[src/rtl/uart_lite_stream_bridge_pkg.sv]
// UartLite register map, STAT bit positions and bridge FSM states shared by the
// stream bridge, its buffers and anything that talks to the same peripheral.
package uart_pkg;

    localparam logic [3:0] UARTLITE_RX_OFS   = 4'h0;
    localparam logic [3:0] UARTLITE_TX_OFS   = 4'h4;
    localparam logic [3:0] UARTLITE_STAT_OFS = 4'h8;
    localparam logic [3:0] UARTLITE_CTRL_OFS = 4'hC;

    localparam int STAT_RX_VALID = 0;
    localparam int STAT_TX_FULL  = 3;

    localparam logic [2:0] AXI_PROT  = 3'b000;
    localparam logic [3:0] AXI_WSTRB = 4'b0001;

    typedef enum logic [2:0] {
        IDLE,
        AR_STAT,
        R_STAT,
        AR_RX,
        R_RX,
        WR,
        B
    } bridge_state_e;

    function automatic logic [31:0] reg_addr(input logic [31:0] base, input logic [3:0] ofs);
        return base + {28'd0, ofs};
    endfunction

endpackage

[src/rtl/uart_lite_stream_bridge_if.sv]
// AXI4-Lite link between the stream bridge (master) and the UartLite peripheral (slave).
interface uart_lite_stream_bridge_if;

    logic        awvalid;
    logic        awready;
    logic [31:0] awaddr;
    logic [2:0]  awprot;

    logic        wvalid;
    logic        wready;
    logic [31:0] wdata;
    logic [3:0]  wstrb;

    logic        bvalid;
    logic        bready;
    logic [1:0]  bresp;

    logic        arvalid;
    logic        arready;
    logic [31:0] araddr;
    logic [2:0]  arprot;

    logic        rvalid;
    logic        rready;
    logic [31:0] rdata;
    logic [1:0]  rresp;

    modport master (
        output awvalid, awaddr, awprot, input awready,
        output wvalid, wdata, wstrb, input wready,
        input bvalid, bresp, output bready,
        output arvalid, araddr, arprot, input arready,
        input rvalid, rdata, rresp, output rready
    );

    modport slave (
        input awvalid, awaddr, awprot, output awready,
        input wvalid, wdata, wstrb, output wready,
        output bvalid, bresp, input bready,
        input arvalid, araddr, arprot, output arready,
        output rvalid, rdata, rresp, input rready
    );

endinterface

[src/rtl/uart_lite_stream_bridge_fifo.sv]
// First-word-fall-through synchronous FIFO with occupancy output; push when full
// and pop when empty are ignored so callers may hold requests without gating.
module sync_fifo #(
    parameter int DEPTH = 16,
    parameter int WIDTH = 8
) (
    input  logic                     clk,
    input  logic                     rstn,
    input  logic                     push,
    input  logic [WIDTH-1:0]         push_data,
    input  logic                     pop,
    output logic [WIDTH-1:0]         pop_data,
    output logic                     empty,
    output logic                     full,
    output logic [$clog2(DEPTH):0]   level
);

    localparam int AW = $clog2(DEPTH);
    localparam logic [AW:0] FULL_COUNT = (AW+1)'(DEPTH);

    logic [WIDTH-1:0] mem [DEPTH];
    logic [AW-1:0]    wr_ptr;
    logic [AW-1:0]    rd_ptr;
    logic [AW:0]      count;
    logic             do_push;
    logic             do_pop;

    assign do_push  = push && !full;
    assign do_pop   = pop && !empty;
    assign empty    = (count == '0);
    assign full     = (count == FULL_COUNT);
    assign level    = count;
    assign pop_data = mem[rd_ptr];

    // Depth is a power of two, so the pointers wrap on their own.
    always_ff @(posedge clk or negedge rstn) begin
        if (!rstn) begin
            wr_ptr <= '0;
            rd_ptr <= '0;
            count  <= '0;
        end else begin
            if (do_push) wr_ptr <= wr_ptr + 1'b1;
            if (do_pop)  rd_ptr <= rd_ptr + 1'b1;
            if (do_push && !do_pop)      count <= count + 1'b1;
            else if (!do_push && do_pop) count <= count - 1'b1;
        end
    end

    always_ff @(posedge clk) begin
        if (do_push) mem[wr_ptr] <= push_data;
    end

endmodule

[src/rtl/uart_lite_stream_bridge.sv]
// Byte-stream front end for a UartLite: polls STAT over AXI4-Lite and moves bytes
// between the peripheral FIFOs and local RX/TX buffers, alternating when both need service.
module uart_lite_stream_bridge
    import uart_pkg::*;
#(
    parameter int          RX_DEPTH  = 16,
    parameter int          TX_DEPTH  = 16,
    parameter logic [31:0] BASE_ADDR = 32'h0000_0000,
    parameter int          DATA_W    = 8
) (
    input  logic                        clk,
    input  logic                        rstn,
    output logic [DATA_W-1:0]           rx_data,
    output logic                        rx_valid,
    input  logic                        rx_ready,
    input  logic [DATA_W-1:0]           tx_data,
    input  logic                        tx_valid,
    output logic                        tx_ready,
    output logic [$clog2(RX_DEPTH):0]   rx_level,
    output logic [$clog2(TX_DEPTH):0]   tx_level,
    output logic                        err,
    input  logic                        err_clr,
    uart_lite_stream_bridge_if.master   axi
);

    bridge_state_e     state;
    logic              rr_tx;
    logic              rx_push;
    logic              rx_empty;
    logic              rx_full;
    logic              tx_pop;
    logic              tx_empty;
    logic              tx_full;
    logic [DATA_W-1:0] tx_head;
    logic [31:0]       stat_word;
    logic              want_rx;
    logic              want_tx;
    logic              pick_rx;
    logic              unused_rdata;

    assign axi.awprot = AXI_PROT;
    assign axi.arprot = AXI_PROT;
    assign axi.wstrb  = AXI_WSTRB;

    assign rx_push  = (state == R_RX) && axi.rready && axi.rvalid;
    assign tx_pop   = (state == B) && axi.bready && axi.bvalid;
    assign rx_valid = !rx_empty;
    assign tx_ready = !tx_full;

    sync_fifo #(.DEPTH(RX_DEPTH), .WIDTH(DATA_W)) u_rx_fifo (
        .clk       (clk),
        .rstn      (rstn),
        .push      (rx_push),
        .push_data (axi.rdata[DATA_W-1:0]),
        .pop       (rx_ready),
        .pop_data  (rx_data),
        .empty     (rx_empty),
        .full      (rx_full),
        .level     (rx_level)
    );

    sync_fifo #(.DEPTH(TX_DEPTH), .WIDTH(DATA_W)) u_tx_fifo (
        .clk       (clk),
        .rstn      (rstn),
        .push      (tx_valid),
        .push_data (tx_data),
        .pop       (tx_pop),
        .pop_data  (tx_head),
        .empty     (tx_empty),
        .full      (tx_full),
        .level     (tx_level)
    );

    // A failed STAT read reads as all-zero so nothing gets serviced this round.
    assign stat_word    = (axi.rresp == 2'b00) ? axi.rdata : 32'd0;
    assign want_rx      = stat_word[STAT_RX_VALID] && !rx_full;
    assign want_tx      = !tx_empty && !stat_word[STAT_TX_FULL];
    assign pick_rx      = want_rx && (!want_tx || !rr_tx);
    assign unused_rdata = ^axi.rdata;

    // err_clr is applied first so a same-cycle error response overrides it.
    always_ff @(posedge clk or negedge rstn) begin
        if (!rstn) begin
            state       <= IDLE;
            rr_tx       <= 1'b0;
            err         <= 1'b0;
            axi.arvalid <= 1'b0;
            axi.araddr  <= '0;
            axi.rready  <= 1'b0;
            axi.awvalid <= 1'b0;
            axi.awaddr  <= '0;
            axi.wvalid  <= 1'b0;
            axi.wdata   <= '0;
            axi.bready  <= 1'b0;
        end else begin
            if (err_clr) err <= 1'b0;
            unique case (state)
                IDLE: begin
                    axi.arvalid <= 1'b1;
                    axi.araddr  <= reg_addr(BASE_ADDR, UARTLITE_STAT_OFS);
                    state       <= AR_STAT;
                end
                AR_STAT: begin
                    if (axi.arready) begin
                        axi.arvalid <= 1'b0;
                        axi.rready  <= 1'b1;
                        state       <= R_STAT;
                    end
                end
                R_STAT: begin
                    if (axi.rvalid) begin
                        axi.rready <= 1'b0;
                        if (axi.rresp != 2'b00) err <= 1'b1;
                        if (want_rx && want_tx) rr_tx <= !rr_tx;
                        if (pick_rx) begin
                            axi.arvalid <= 1'b1;
                            axi.araddr  <= reg_addr(BASE_ADDR, UARTLITE_RX_OFS);
                            state       <= AR_RX;
                        end else if (want_tx) begin
                            axi.awvalid <= 1'b1;
                            axi.wvalid  <= 1'b1;
                            axi.awaddr  <= reg_addr(BASE_ADDR, UARTLITE_TX_OFS);
                            axi.wdata   <= 32'(tx_head);
                            state       <= WR;
                        end else begin
                            state <= IDLE;
                        end
                    end
                end
                AR_RX: begin
                    if (axi.arready) begin
                        axi.arvalid <= 1'b0;
                        axi.rready  <= 1'b1;
                        state       <= R_RX;
                    end
                end
                R_RX: begin
                    if (axi.rvalid) begin
                        axi.rready <= 1'b0;
                        if (axi.rresp != 2'b00) err <= 1'b1;
                        state <= IDLE;
                    end
                end
                WR: begin
                    if (axi.awready) axi.awvalid <= 1'b0;
                    if (axi.wready)  axi.wvalid  <= 1'b0;
                    if ((!axi.awvalid || axi.awready) && (!axi.wvalid || axi.wready)) begin
                        axi.bready <= 1'b1;
                        state      <= B;
                    end
                end
                B: begin
                    if (axi.bvalid) begin
                        axi.bready <= 1'b0;
                        if (axi.bresp != 2'b00) err <= 1'b1;
                        state <= IDLE;
                    end
                end
                default: state <= IDLE;
            endcase
        end
    end

endmodule

[src/flat_wrapper.sv]
// flat-port wrapper written by rule: the top's interface ports become plain ports
module uart_lite_stream_bridge_flat import uart_pkg::*;
#(
    parameter int          RX_DEPTH  = 16,
    parameter int          TX_DEPTH  = 16,
    parameter logic [31:0] BASE_ADDR = 32'h0000_0000,
    parameter int          DATA_W    = 8
)
  (clk, rstn, rx_data, rx_valid, rx_ready, tx_data, tx_valid, tx_ready, rx_level, tx_level, err, err_clr, axi_awvalid, axi_awaddr, axi_awprot, axi_awready, axi_wvalid, axi_wdata, axi_wstrb, axi_wready, axi_bvalid, axi_bresp, axi_bready, axi_arvalid, axi_araddr, axi_arprot, axi_arready, axi_rvalid, axi_rdata, axi_rresp, axi_rready);
  uart_lite_stream_bridge_if axi_i ();
  input  logic clk;
  input  logic rstn;
  output logic [DATA_W-1:0] rx_data;
  output logic rx_valid;
  input  logic rx_ready;
  input  logic [DATA_W-1:0] tx_data;
  input  logic tx_valid;
  output logic tx_ready;
  output logic [$clog2(RX_DEPTH):0] rx_level;
  output logic [$clog2(TX_DEPTH):0] tx_level;
  output logic err;
  input  logic err_clr;
  output wire logic [$bits(axi_i.awvalid)-1:0] axi_awvalid;
  output wire logic [$bits(axi_i.awaddr)-1:0] axi_awaddr;
  output wire logic [$bits(axi_i.awprot)-1:0] axi_awprot;
  input wire logic [$bits(axi_i.awready)-1:0] axi_awready;
  output wire logic [$bits(axi_i.wvalid)-1:0] axi_wvalid;
  output wire logic [$bits(axi_i.wdata)-1:0] axi_wdata;
  output wire logic [$bits(axi_i.wstrb)-1:0] axi_wstrb;
  input wire logic [$bits(axi_i.wready)-1:0] axi_wready;
  input wire logic [$bits(axi_i.bvalid)-1:0] axi_bvalid;
  input wire logic [$bits(axi_i.bresp)-1:0] axi_bresp;
  output wire logic [$bits(axi_i.bready)-1:0] axi_bready;
  output wire logic [$bits(axi_i.arvalid)-1:0] axi_arvalid;
  output wire logic [$bits(axi_i.araddr)-1:0] axi_araddr;
  output wire logic [$bits(axi_i.arprot)-1:0] axi_arprot;
  input wire logic [$bits(axi_i.arready)-1:0] axi_arready;
  input wire logic [$bits(axi_i.rvalid)-1:0] axi_rvalid;
  input wire logic [$bits(axi_i.rdata)-1:0] axi_rdata;
  input wire logic [$bits(axi_i.rresp)-1:0] axi_rresp;
  output wire logic [$bits(axi_i.rready)-1:0] axi_rready;
  assign axi_awvalid = axi_i.awvalid;
  assign axi_awaddr = axi_i.awaddr;
  assign axi_awprot = axi_i.awprot;
  assign axi_i.awready = axi_awready;
  assign axi_wvalid = axi_i.wvalid;
  assign axi_wdata = axi_i.wdata;
  assign axi_wstrb = axi_i.wstrb;
  assign axi_i.wready = axi_wready;
  assign axi_i.bvalid = axi_bvalid;
  assign axi_i.bresp = axi_bresp;
  assign axi_bready = axi_i.bready;
  assign axi_arvalid = axi_i.arvalid;
  assign axi_araddr = axi_i.araddr;
  assign axi_arprot = axi_i.arprot;
  assign axi_i.arready = axi_arready;
  assign axi_i.rvalid = axi_rvalid;
  assign axi_i.rdata = axi_rdata;
  assign axi_i.rresp = axi_rresp;
  assign axi_rready = axi_i.rready;
  uart_lite_stream_bridge #(.RX_DEPTH(RX_DEPTH), .TX_DEPTH(TX_DEPTH), .BASE_ADDR(BASE_ADDR), .DATA_W(DATA_W)) u_core (.clk(clk), .rstn(rstn), .rx_data(rx_data), .rx_valid(rx_valid), .rx_ready(rx_ready), .tx_data(tx_data), .tx_valid(tx_valid), .tx_ready(tx_ready), .rx_level(rx_level), .tx_level(tx_level), .err(err), .err_clr(err_clr), .axi(axi_i));
endmodule
[config.mk]
export PLATFORM = asap7
export DESIGN_NAME = uart_lite_stream_bridge_flat
export DESIGN_NICKNAME = d
export VERILOG_FILES = /design/src/rtl/uart_lite_stream_bridge_pkg.sv /design/src/rtl/uart_lite_stream_bridge_if.sv /design/src/rtl/uart_lite_stream_bridge_fifo.sv /design/src/rtl/uart_lite_stream_bridge.sv /design/src/flat_wrapper.sv
export SDC_FILE = /design/constraint.sdc
export NUM_CORES = 1
export LEC_CHECK = 0
export ABC_AREA = 1
export BUFFER_PORTS_ARGS = -buffer_cell BUFx2_ASAP7_75t_R
export CORE_ASPECT_RATIO = 1.75
export CORE_UTILIZATION = 30
export CORNER = BC
export CTS_CLUSTER_SIZE = 40
export DETAILED_ROUTE_END_ITERATION = 8
export HOLD_SLACK_MARGIN = 5.0
export PLACE_DENSITY = 0.45
export SYNTH_ARGS = -nofsm -noshare
export SYNTH_HDL_FRONTEND = slang
export SYNTH_SLANG_ARGS = --single-unit
[constraint.sdc]
# times in ps, capacitances in fF
create_clock -name clk -period 280 [get_ports clk]
set_input_delay 42 -clock clk [delete_from_list [all_inputs] [get_ports clk]]
set_output_delay 42 -clock clk [all_outputs]
set_load 2 [all_outputs]
==> flow_summary_export.csv <==
group,metric,value,unit
status,status,"complete, but fails checks",
status,violations,"setup timing",
logic_synthesis,synth.avg_cell_area,0.130,um^2
final_layout,final_cells,2081,
logic_synthesis,synth_flop_cell,"DFFHQNx1",
timing,setup-tns-final,-188,ps
worst_setup_path,cp_slowest_cell,"DFFASRHQNx1",
worst_setup_path,cp_max_fo,8,
final_layout,final_util,0.326,
clock_tree,htree_levels,1,
drt,viasPerCell,6.79,
drt,vias,14100,
logic_synthesis,syn-instance-count,1700,
logic_synthesis,yosys-top-cells-area,"DFFHQNx1 (34%), OA21x2 (10%), NAND2x1 (9.2%)",
worst_setup_path,cp_num_buf_inv,3,
logic_synthesis,ys.warnings.count,1,
logic_synthesis,synth-seq-area-share,0.417,
drt,highest_layer,"M5",
final_layout,layout_commonest_cell,"DFFHQNx1",
drt,wl_m2,1.82,mm
logic_synthesis,yosys.area.top_type_share,0.338,
timing,tightestPinTransition,190,ps
logic_synthesis,synth_comb_area_leader,"compound AO/OA/AOI/OAI gates",
logic_synthesis,synth.cell_area,221,um^2
drt,route.m3.wl,3.19,mm
logic_synthesis,async_flop_share,0.152,
power,total_leakage_power,139,nW
min_path,hold_class,"input port to flop",
die,die_h,37.9,um
die,initial_utilization,0.303,
drt,wl,5.40,mm
logic_synthesis,synthAdderAreaFrac,0.00244,
timing,fmaxAchievable,3.25,GHz
drt,first_pass_iters,4,
worst_setup_path,worst_path_largest_cell_delay,53,ps
run,cap_violations,0,
timing,relSlewSlack,0.407,
placed_design,portBuffers,65,
final_layout,drive_gt1_frac,0.280,
worst_setup_path,crit_top_cell,"AO21x1",
die,pin_count,186,
placed_design,place_congestion,0.540,
final_layout,n_antenna_cell,0,
clock_tree,cts_tree,"done",
drt,final_antenna_net_count,0,
timing,final_max_slew_viol_count,0,
placed_design,dp_cells,2022,
global_route,track_usage,0.0743,
logic_synthesis,ys_types,44,
logic_synthesis,synth_compound_area_frac,0.265,
clock_tree,cts_sinks,302,
worst_setup_path,crit_path_end_kind,"output port",
global_route,grt_max_degree,47,
min_path,min_to,"u_core.u_tx_fifo.mem[1][5]",
logic_synthesis,ys_seq_elements,302,
timing,fin_skew,7.58,ps
timing,whs,8.41,ps
drt,drt_iter0_markers,217,
final_layout,layout_common_cells,"DFFHQNx1 (256), NAND2x1 (233), AO21x1 (231)",
worst_setup_path,critPathLaunchType,"flop",
clock_tree,path_clk_slew,18,ps
logic_synthesis,synthXorXnorAreaFrac,0.0117,
placed_design,hpwl,3.87,mm
timing,hold_viol_final,0,
clock_tree,cts_buffers,17,
worst_setup_path,cp.required,238,ps
min_path,hold_path_depth,2,
timing,period_share,1.10,
final_layout,nFillCells,3398,
clock_tree,clk_latency,68,ps
die,fp.dieW,22.5,um
power,power,8.21,mW
die,row_count,132,
timing,postLayoutSetupSlackWorst,-27.9,ps
global_route,grt_overflow,0,
min_path,min-delay-start,"tx_data[5]",
die,core_area,729,um^2
worst_setup_path,setup.worst_path.start,"u_core.u_rx_fifo.rd_ptr[0]",
worst_setup_path,reg2reg_depth,7,
die,die_area,852,um^2
worst_setup_path,rrSetupSlack,14,ps
worst_setup_path,reg2reg_to,"u_core.u_tx_fifo.mem[8][2]",
final_layout,nets,1863,
worst_setup_path,reg2reg_from,"u_core.u_tx_fifo.level[2]",
clock_tree,clk_path_buf_depth,3,
logic_synthesis,synth_simple_gate_area_frac,0.192,
clock_tree,root_buffer,"BUFx8",
global_route,grt_pass1_vias,13000,
logic_synthesis,yosysTopAreaCell,"DFFHQNx1",
global_route,grt_pass1_wl,7.80,mm
final_layout,areaGrowthSynthToFinish,7.67,%
power,p_per_area,34500,nW/um^2
timing,fin_crit,308,ps
timing,setup_violations,8,
worst_setup_path,crit_arrival,266,ps
power,ir_worst_vdd,8.02,mV
drt,drc,0,
drt,avgRoutedWirePerCell,2.59,um
timing,rsz0062_at_grt,"true",
worst_setup_path,critPathTopFamily,"compound AO/OA/AOI/OAI gates",
drt,wl_m4,245,um
worst_setup_path,crit_path_cell_trace,"BUFx10 -> BUFx12f -> AO21x1 -> AO21x1 -> OA211x2 -> AO21x1 -> OAI21x1 -> BUFx3",
worst_setup_path,worstSetupPathType,"flop to output port",
[worst register-to-register path, stage by stage (launching register included)]
cell	delay, ps
DFFASRHQNx1	45
NAND2x1	22
NOR2x2	17
AOI21x1	41
AND3x2	45
NAND2x1	41
NAND2x1	26
OA21x2	18
[cell usage after synthesis, drive strengths merged (3+ instances only)]
master	n
INV	170
OA21	226
OAI21	21
OA211	14
AND3	17
AOI22	4
XOR2	14
AND4	3
NOR2	138
AO21	239
NAND2	263
AO221	34
DFFASRHQN	46
BUF	191
AOI221	4
NAND3	4
DFFHQN	256
AOI21	23
AND2	9
OA22	4
NOR3	3
OAI22	4
[worst max path at each step]
stage / cells past startpoint / end
after CTS: 9 / rx_data[3]
after global placement: 7 / u_core.u_tx_fifo.mem[8][2]
after detailed placement: 7 / u_core.u_tx_fifo.mem[8][2]
after global routing: 9 / rx_data[3]
final: 8 / rx_data[6]
after floorplan: 10 / u_core.u_rx_fifo.level[3]
[cell families (layout without fill, tap and decap cells)]
family	count (synthesis)	after routing
AO/OA/AOI/OAI	574	574
XOR/XNOR	16	16
adder cells (fa/ha/maj)	3	3
buffers and inverters	361	338
flip-flops	302	302
other	2	142
AND/OR/NAND/NOR	442	442
[what timing repair did]
action                                  in CTS  in global routing
cloned                                       3                  1
gates resized for setup                     15                 16
hold buffers                                21                  0
setup buffers                                5                  1
pin swaps                                    6                  7
endpoints found under the setup margin       8                  8
hold endpoints to repair                    82                  0
[area by class of cell]
| type | count | area [um^2] | area share |
|---|---|---|---|
| Tap cell | 264 | 7.70 | 0.0324 |
| Clock buffer | 26 | 7.07 | 0.0298 |
| Tie cell | 142 | 6.21 | 0.0261 |
| Timing Repair Buffer | 139 | 12.2 | 0.0515 |
| Clock inverter | 3 | 0.262 | 0.00110 |
| Multi-Input combinational cell | 1035 | 104 | 0.439 |
| Inverter | 170 | 7.84 | 0.0330 |
| Sequential cell | 302 | 92.1 | 0.388 |
[sequential cells by signal (all words and copies together), names as in the netlist]
name / count
u_core.rr_tx: 1
u_core.u_tx_fifo.wr_ptr: 4
u_core.axi.awaddr: 1
u_core.axi.wdata: 8
u_core.u_rx_fifo.wr_ptr: 4
u_core.u_tx_fifo.level: 5
u_core.axi.arvalid: 1
u_core.axi.bready: 1
u_core.u_tx_fifo.mem: 128
u_core.axi.araddr: 1
u_core.u_tx_fifo.rd_ptr: 4
u_core.axi.awvalid: 1
u_core.axi.wvalid: 1
u_core.axi.rready: 1
u_core.err: 1
u_core.state: 3
u_core.u_rx_fifo.rd_ptr: 4
u_core.u_rx_fifo.level: 5
u_core.u_rx_fifo.mem: 128
[report_power, final]
group	switching, mW	leakage [nW]	total (mW)	internal (mW)
registers	0.399	41.3	3.07	2.67
logic	1.90	90.3	3.82	1.92
clock network	0.601	7.19	1.32	0.717
total	2.90	139	8.21	5.30
[stage by stage]
stage          area [um^2]  worst slack (ps)
2_1_floorplan          227              30.8
3_3_place_gp           227              19.3
3_5_place_dp           227              14.1
4_1_cts                237             -37.0
5_1_grt                238             -42.0
6_report               238             -27.9
[layer usage]
metal  GRT usage  up-vias
M7             0        -
M6             0        0
M5        0.0143        0
M4        0.0113      136
M3         0.188      536
M2         0.139     7931
M1             -     5525
Power figures use the tool's default switching activity.
